==> src/rtl/phase_timer.sv <==
// phase_timer: four-phase traffic sequencer (GREEN -> YELLOW -> ALL_RED) for
// an 8-lane intersection, with safe emergency preemption (EMERG state).
// Optional build macro: PHASE_TIMER_FAST_PREEMPT_EN -- when defined, a GREEN
// request whose mask covers every currently lit lane jumps straight to EMERG
// without a yellow/all-red gap.
// Handshake: none. loadCommand is a level that is sampled every cycle; there
// is no ready/acknowledge, and the last request seen overwrites the pending one.
// The FSM state is held in the register `state` (type phaseState_t).
module phase_timer #(
  parameter int GREEN_TIME  = 20,
  parameter int YELLOW_TIME = 3,
  parameter int ALLRED_TIME = 1,
  parameter int TIME_W      = 7
) (
  input  logic              clk,
  input  logic              resetN,
  input  logic              tickEn,
  input  logic [0:7]        laneOutput,
  input  logic              loadCommand,
  input  logic [TIME_W-1:0] loadTime,
  output logic [0:7]        greenLanes,
  output logic [0:7]        yellowLanes,
  output logic [TIME_W-1:0] timeRemaining,
  output logic [1:0]        phase,
  output logic              emergencyActive
);

  typedef enum logic [1:0] {
    ALL_RED = 2'd0,
    GREEN   = 2'd1,
    YELLOW  = 2'd2,
    EMERG   = 2'd3
  } phaseState_t;

  localparam logic [TIME_W-1:0] ONE       = TIME_W'(1);
  // A zero duration is stretched to one tick so every state lasts >= 1 tick.
  localparam logic [TIME_W-1:0] GREEN_LD  = (GREEN_TIME  == 0) ? ONE : TIME_W'(GREEN_TIME);
  localparam logic [TIME_W-1:0] YELLOW_LD = (YELLOW_TIME == 0) ? ONE : TIME_W'(YELLOW_TIME);
  localparam logic [TIME_W-1:0] ALLRED_LD = (ALLRED_TIME == 0) ? ONE : TIME_W'(ALLRED_TIME);

  phaseState_t       state, stateNext;
  logic [1:0]        phaseNext;
  logic [TIME_W-1:0] counter, counterNext;
  logic              pend, pendNext;
  logic [0:7]        pendMask, pendMaskNext;
  logic [TIME_W-1:0] pendTime, pendTimeNext;
  logic [0:7]        curMask, curMaskNext;
  logic              req, expire, fastOk;

  function automatic logic [TIME_W-1:0] clampDur(input logic [TIME_W-1:0] d);
    return (d == '0) ? ONE : d;
  endfunction

  // Two adjacent lanes served by a normal phase; lane 0 is the leftmost bit.
  function automatic logic [0:7] phaseLanes(input logic [1:0] p);
    logic [0:7] m;
    m = 8'b1100_0000 >> {p, 1'b0};
    return m;
  endfunction

  assign req    = loadCommand && (laneOutput != '0);
  assign expire = tickEn && (counter == ONE);

`ifdef PHASE_TIMER_FAST_PREEMPT_EN
  assign fastOk = ((laneOutput & curMask) == curMask);
`else
  assign fastOk = 1'b0;
`endif

  // Next-state, countdown and request-capture logic.
  always_comb begin
    stateNext    = state;
    phaseNext    = phase;
    counterNext  = counter;
    pendNext     = pend;
    pendMaskNext = pendMask;
    pendTimeNext = pendTime;
    curMaskNext  = curMask;

    if (req) begin
      pendNext     = 1'b1;
      pendMaskNext = laneOutput;
      pendTimeNext = loadTime;
    end
    if (tickEn) counterNext = counter - ONE;

    case (state)
      GREEN: begin
        if (req && fastOk) begin
          stateNext   = EMERG;
          curMaskNext = laneOutput;
          counterNext = clampDur(loadTime);
          pendNext    = 1'b0;
        end else if (req || expire) begin
          stateNext   = YELLOW;
          counterNext = YELLOW_LD;
        end
      end
      YELLOW: begin
        if (expire) begin
          stateNext   = ALL_RED;
          counterNext = ALLRED_LD;
        end
      end
      ALL_RED: begin
        if (expire) begin
          if (req || pend) begin
            // A request on this very cycle is the newest, so it wins.
            stateNext   = EMERG;
            curMaskNext = req ? laneOutput : pendMask;
            counterNext = clampDur(req ? loadTime : pendTime);
            pendNext    = 1'b0;
          end else begin
            // phase always names the next phase to serve, so it advances as
            // soon as a phase is taken; a preempted phase is thereby skipped.
            stateNext   = GREEN;
            curMaskNext = phaseLanes(phase);
            phaseNext   = phase + 2'd1;
            counterNext = GREEN_LD;
          end
        end
      end
      EMERG: begin
        if (req && (laneOutput == curMask)) begin
          // Refresh of the running emergency: extend, do not queue.
          counterNext  = clampDur(loadTime);
          pendNext     = pend;
          pendMaskNext = pendMask;
          pendTimeNext = pendTime;
        end else if (req || expire) begin
          stateNext   = YELLOW;
          counterNext = YELLOW_LD;
        end
      end
      default: stateNext = ALL_RED;
    endcase
  end

  // State and datapath registers with synchronous active-low reset.
  always_ff @(posedge clk) begin
    if (!resetN) begin
      state    <= ALL_RED;
      phase    <= 2'd0;
      counter  <= ALLRED_LD;
      pend     <= 1'b0;
      pendMask <= '0;
      pendTime <= '0;
      curMask  <= '0;
    end else begin
      state    <= stateNext;
      phase    <= phaseNext;
      counter  <= counterNext;
      pend     <= pendNext;
      pendMask <= pendMaskNext;
      pendTime <= pendTimeNext;
      curMask  <= curMaskNext;
    end
  end

  // Lamp decode from registered state only.
  always_comb begin
    greenLanes      = '0;
    yellowLanes     = '0;
    emergencyActive = 1'b0;
    case (state)
      GREEN:   greenLanes = curMask;
      EMERG: begin
        greenLanes      = curMask;
        emergencyActive = 1'b1;
      end
      YELLOW:  yellowLanes = curMask;
      default: ;
    endcase
  end

  assign timeRemaining = counter;

endmodule

==> config.mk <==
export PLATFORM = ihp-sg13g2
export DESIGN_NAME = phase_timer
export DESIGN_NICKNAME = d
export VERILOG_FILES = /design/src/rtl/phase_timer.sv
export SDC_FILE = /design/constraint.sdc
export NUM_CORES = 1
export LEC_CHECK = 0
export ABC_AREA = 1
export BUFFER_PORTS_ARGS = -buffer_cell sg13g2_buf_4
export CORE_ASPECT_RATIO = 1.25
export CORE_MARGIN = 20
export CORE_UTILIZATION = 50
export DETAILED_ROUTE_END_ITERATION = 7
export GPL_TIMING_DRIVEN = 0
export PLACE_DENSITY = 0.73
export SLEW_MARGIN = 20
export SYNTH_ARGS = -nofsm -noshare
export SYNTH_HDL_FRONTEND = slang
export SYNTH_SLANG_ARGS = --single-unit
==> constraint.sdc <==
create_clock -name clk -period 2.4 [get_ports clk]
set_input_delay 0.24 -clock clk [delete_from_list [all_inputs] [get_ports clk]]
set_output_delay 0.24 -clock clk [all_outputs]
set_load 0.03 [all_outputs]
==> flow_summary_export.csv, run 1 <==
group,metric,value,unit
placed_design,place.detailed.hpwl,7640,um
power_and_ir_drop,p_per_area,339,mW/mm2
timing,fin_crit,1.87,ns
routing,route.detailed.drc,0,
timing,rsz0062_at_grt,"no",
cells_and_area,fin_area,0.00541,mm2
global_route,grt_max_degree,9,
cells_and_area,mostFrequentLayoutCell,"inv_1",
die,die_h,144,um
die,die_area,0.0176,mm2
critical_path,cp-start-kind,"input pin",
synthesis,synth-seq-cells,35,
routing,wl_per_cell,21.3,um
placed_design,io_buffers,43,
timing,relSlewSlack,81.2,%
clock_tree,clk_pin_slew,0.04,ns
synthesis,synthCells,332,
timing,skew,0.00478,ns
clock_tree,postCtsSetupBuffers,0,
routing,drt-initial-drc-count,92,
critical_path,required,2.49,ns
clock_tree,tritoncts,"built",
routing,first_pass_iters,4,
die,coreArea,0.00811,mm2
power_and_ir_drop,finalPower,1.83,mW
critical_path,rrSetupSlack,0.67,ns
hold_path,holdPathStages,3,
global_route,track_usage,7.59,%
routing,metal4_length,497,um
routing,via_count,2373,
critical_path,worst_r2r_startpoint,"curMask[4]$_SDFFE_PN0P_",
timing,setup_viol,0,
timing,hold_viol_final,0,
routing,vias_per_cell,5.44,
critical_path,worstRegToRegCells,9,
critical_path,path_cells,"buf_4, nor2_2, nand2_2, nor2_2, nor2b_2, buf_8, buf_1, nand3_1, nor4_2, buf_8, buf_1, o21ai_1, a21oi_2",
timing,fin_crit_sh,77.8,%
critical_path,worstPathArrival,1.96,ns
routing,wl_metal2,4830,um
global_route,first_global_vias,2386,
routing,drtAntennaViolNets,0,
critical_path,critPathLaunch,"laneOutput[7]",
global_route,grt_pass1_wl,14800,um
critical_path,end_kind,"flop",
critical_path,slowest_delay,0.43,ns
synthesis,yosysWarnings,1,
hold_path,worstHoldPathType,"input pin to flop",
global_route,overflow,0,
clock_tree,htreeDepth,3,
placed_design,dpl_cell_area,0.00525,mm2
power_and_ir_drop,p_leak,195,nW
critical_path,crit_slowest_cell,"nor4_2",
synthesis,syn_area,0.00429,mm2
clock_tree,cts_inserted_buffers,9,
global_route,grt_antenna_before_repair,0,
die,die_w,123,um
critical_path,worstPathMaxFanout,8,
clock_tree,clock-sinks,35,
placed_design,gp_congestion,0.510,
die,rows,26,
cells_and_area,mostFrequentLayoutCells,"63 x inv_1, 59 x nand2_1, 52 x buf_4",
clock_tree,ctsResizeCount,0,
synthesis,synth_seq_area_share,40.0,%
cells_and_area,synthToLayoutAreaGrowth,26.2,%
synthesis,synth_cell_types,26,
clock_tree,cts_root_buf,"buf_4",
cells_and_area,diodes,0,
cells_and_area,drive_gt1_share,18.3,%
timing,drv_fanout,0,
routing,wl,9290,um
die,n_tap_cell,0,
clock_tree,clock_path_buffers,2,
cells_and_area,final_net_count,452,
synthesis,avgSynthCellArea,12.9,um2
power_and_ir_drop,max-vdd-ir-drop,2.50,mV
timing,worst_slew_pin_slew,0.471,ns
timing,fin_tns_setup,0,ns
critical_path,setup.worst_path.class,"input pin to flop",
job,maxCapViolations,0,
die,ioPinCount,45,
critical_path,crit_end,"pendMask[2]$_SDFFE_PN0P_",
critical_path,regToRegEndpoint,"pendMask[2]$_SDFFE_PN0P_",
die,start_util,52.8,%
timing,fmax,0.535,GHz
run_status,status,"finished clean",
routing,wl_metal3,3930,um
clock_tree,cts_hold_buf,0,
clock_tree,clk_latency,0.22,ns
timing,slew_viol_final,0,
metal layers:
| metal | vias to the layer above | global-route usage (%) | part of all wire [%] |
|---|---|---|---|
| Metal5 | - | 0 | 0.43 |
| Metal4 | 6 | 0.195 | 5.3 |
| Metal2 | 1012 | 20.4 | 52 |
| Metal1 | 1283 | - | - |
| Metal3 | 72 | 11.2 | 42 |
metrics by stage:
step	hold WS, ns	std cells	setup WS (ns)	util [%]
2_1_floorplan	0.270	366	1.08	-
3_3_place_gp	0.285	409	0.764	63.6
3_5_place_dp	0.290	422	0.329	64.7
4_1_cts	0.161	436	0.545	66.7
5_1_grt	0.156	436	0.382	66.7
6_report	0.176	436	0.532	66.7
cells by family after synthesis:
group	count (synthesis)	share of synthesized area, %
other	1	0.169
buffers and inverters	70	11.4
DFF	35	40.0
and+or+nand+nor	137	26.1
AOI/OAI and AO/OA	82	20.0
xor gates and xnor gates	7	2.37
worst min-delay path by stage:
stage,startpoint,to,slack (ns)
after global placement,pendTime[1]$_SDFFE_PN0P_,pendTime[1]$_SDFFE_PN0P_,0.29
after floorplan,pendMask[0]$_SDFFE_PN0P_,pendMask[0]$_SDFFE_PN0P_,0.27
after detailed placement,pendTime[1]$_SDFFE_PN0P_,pendTime[1]$_SDFFE_PN0P_,0.29
final,resetN,pendTime[6]$_SDFFE_PN0P_,0.18
after global routing,resetN,pendTime[6]$_SDFFE_PN0P_,0.16
after CTS,resetN,pendTime[6]$_SDFFE_PN0P_,0.16
area by class of cell:
| class | count | area [um2] |
|---|---|---|
| tie cells | 35 | 254 |
| clock inverters | 5 | 27.2 |
| fillers | 452 | 2710 |
| multi-input cells | 226 | 2080 |
| inverters | 58 | 316 |
| plain buffers | 12 | 172 |
| clock buffers | 9 | 131 |
| flip-flops and latches | 35 | 1710 |
| repair buffers | 56 | 719 |
critical path, delay by kind of cell:
family / cells / cell delay, ns
compound gates: 2 / 0.20
buf+inv: 5 / 0.72
simple gates: 6 / 0.80
cell usage after synthesis, drive strengths merged:
cell type	n	area, um2
tiehi	1	7.26
nand3	8	72.6
nand4	1	10.9
a22oi	2	21.7
a221oi	10	145
nor2b	3	30.8
o21ai	34	308
dfrbpq	35	1710
nand2	61	450
nor2	44	337
xor2	3	43.5
buf	12	172
inv	58	316
nand2b	2	18.1
nor4	5	65.3
a21oi	36	381
nor3	13	132
xnor2	4	58.1
power breakdown:
group          switching (mW)  total (mW)  internal (mW)
Combinational           0.336       0.553          0.218
Clock                   0.144       0.288          0.144
Sequential             0.0600       0.991          0.931
Total                   0.540        1.83           1.29
registers in the layout, summed over array words and instances, names as in the netlist:
signal         count
curMask            8
pendTime           7
pendMask           8
pend               1
phase              2
state              2
timeRemaining      7
Note: power is estimated with default switching activity, not from simulation.
==> run 2, diff against run 1 <==
- PLACE_DENSITY: 0.73 -> 0.76
- clock period: 2.4 -> 1.6 ns (I/O delays scaled with it)
==> run 2 against run 1 <==
Worst setup slack worse by 0.45 ns. Cell count increased by 3.9%. Clock-buffer cell count unchanged. Worst hold slack lost 0.088 ns. Clock power rose by 51%. Power increased by 51%. Clock skew barely moved. Routed wire length down 0.27%. Critical path type unchanged. Critical endpoint is now timeRemaining[0]$_SDFF_PN1_. Largest power group unchanged.
==> flow_summary_export.csv, run 2 (same netlist as run 1, synthesis figures left out) <==
group,metric,value,unit
clock_tree,cts_root_buf,"buf_4",
timing,setup_viol,0,
critical_path,critPathMostFrequentCell,"buf_1",
critical_path,required,1.71,ns
placed_design,gp_congestion,0.510,
power_and_ir_drop,finalPower,2.77,mW
routing,drt-initial-drc-count,140,
clock_tree,clk_pin_slew,0.04,ns
global_route,track_usage,7.28,%
cells_and_area,drive_gt1_share,19.6,%
critical_path,cp-start-kind,"input pin",
die,start_util,52.8,%
global_route,first_global_vias,2292,
timing,fin_crit,1.52,ns
global_route,grt_antenna_before_repair,0,
cells_and_area,mostFrequentLayoutCells,"61 x inv_1, 59 x nand2_1, 52 x buf_4",
power_and_ir_drop,max-vdd-ir-drop,4.06,mV
critical_path,worstPathArrival,1.63,ns
timing,fin_crit_sh,94.8,%
die,die_w,123,um
placed_design,place.detailed.hpwl,7320,um
die,coreArea,0.00811,mm2
power_and_ir_drop,p_leak,183,nW
global_route,top_usage_layer,"Metal2",
cells_and_area,layout_top_registers,"curMask x8, pendMask x8",
global_route,metal2_usage,20.0,%
hold_path,worstHoldPathType,"input pin to flop",
clock_tree,clk_latency,0.23,ns
global_route,grt_use_metal3,10.6,%
clock_tree,cts_inserted_buffers,9,
die,die_area,0.0176,mm2
routing,metal4_length,348,um
cells_and_area,fin_area,0.00555,mm2
routing,route.detailed.drc,0,
timing,fin_hold_ws,0.0874,ns
timing,drv_fanout,0,
power_and_ir_drop,p_per_area,499,mW/mm2
routing,wl,9270,um
clock_tree,tritoncts,"built",
clock_tree,clock_path_buffers,2,
timing,worst_slew_pin_slew,0.223,ns
cells_and_area,synthToLayoutAreaGrowth,29.5,%
routing,wl_metal3,3950,um
routing,wl_per_cell,20.5,um
die,n_tap_cell,0,
die,die_h,144,um
critical_path,slowest_delay,0.12,ns
placed_design,io_buffers,43,
critical_path,path_cells,"buf_4, nor2_1, nand2_2, nor2_2, buf_1, buf_1, buf_1, buf_1, buf_1, buf_1, buf_1, buf_1, buf_1, nor3_1, nor2_2, nor2_1, nand3_1, nand2_1, nand2_1, nand2_1, nand2_1, nand2_1",
routing,drtAntennaViolNets,0,
critical_path,setup.worst_path.class,"input pin to flop",
critical_path,worstPathMaxFanout,5,
routing,first_pass_iters,4,
global_route,grt_max_degree,9,
timing,hold_viol_final,0,
run_status,status,"finished clean",
job,maxCapViolations,0,
critical_path,crit_slowest_cell,"nor2_2",
clock_tree,htreeDepth,3,
timing,relSlewSlack,91.1,%
timing,worst_slack,0.0829,ns
cells_and_area,fillCellCount,462,
routing,wl_metal2,4970,um
routing,via_count,2434,
cells_and_area,multi_input_area,0.00208,mm2
critical_path,end_kind,"flop",
placed_design,dpl_cell_area,0.00525,mm2
routing,vias_per_cell,5.37,
timing,fmax,0.659,GHz
die,ioPinCount,45,
global_route,metal4_usage,0,%
clock_tree,clock-sinks,35,
timing,skew,0.00519,ns
cells_and_area,mostFrequentLayoutCell,"inv_1",
cells_and_area,diodes,0,
placed_design,dpl_worst_slack,-0.407,ns
global_route,grt_pass1_wl,14100,um
global_route,overflow,0,
timing,slew_viol_final,0,
cells_and_area,seq_area,0.00171,mm2
cells_and_area,final_net_count,469,
die,rows,26,
## run 2: final timing paths
path         cells after the start  slack (ns)                     start                     endpoint
max                             22        0.08             laneOutput[5]  timeRemaining[0]$_SDFF_PN1_
min                              3        0.09                    resetN     pendTime[6]$_SDFFE_PN0P_
max reg2reg                      8        0.10   curMask[4]$_SDFFE_PN0P_     pendTime[5]$_SDFFE_PN0P_
min reg2reg                      2        0.30  pendMask[2]$_SDFFE_PN0P_     pendMask[2]$_SDFFE_PN0P_
## run 2: worst max-delay path: cells and delay by family
family | cells | cell delay, ns
buffers and inverters | 10 | 0.74
and+or+nand+nor | 12 | 0.74
## run 2: routing by layer
layer / up-vias / part of all wire (%)
Metal5: - / 0
Metal4: 0 / 3.8
Metal3: 62 / 43
Metal2: 1066 / 54
Metal1: 1306 / -
## run 2: final cells by class
| cell class | instances | share of cell area (%) |
|---|---|---|
| Clock buffer | 9 | 2.35 |
| Inverter | 58 | 5.75 |
| Sequential cell | 35 | 30.9 |
| Multi-Input combinational cell | 226 | 37.5 |
| Tie cell | 35 | 4.58 |
| Timing Repair Buffer | 73 | 15.4 |
| Buffer | 12 | 3.11 |
| Clock inverter | 5 | 0.490 |
## run 2: timing repair
| action | CTS | global route |
|---|---|---|
| resized for setup | 1 | 7 |
| gates cloned | 0 | 0 |
| endpoints found under the setup margin | 11 | 14 |
| pin swaps | 1 | 5 |
| endpoints found under the hold margin | 0 | 0 |
| hold buffers | 0 | 0 |
| setup buffers | 2 | 15 |
## run 2: where the power goes
part | internal [mW] | switching [mW] | total, mW
Sequential | 1.40 | 0.0876 | 1.48
Clock | 0.215 | 0.220 | 0.436
Combinational | 0.339 | 0.512 | 0.851
Total | 1.95 | 0.820 | 2.77
## run 2: stage by stage
step	setup TNS (ns)	util [%]	std cells
detailed placement	-6.38	64.7	422
floorplan	0	-	366
global placement	0	63.6	409
global route	-0.0284	68.4	453
finish	0	68.4	453
CTS	0	66.9	438
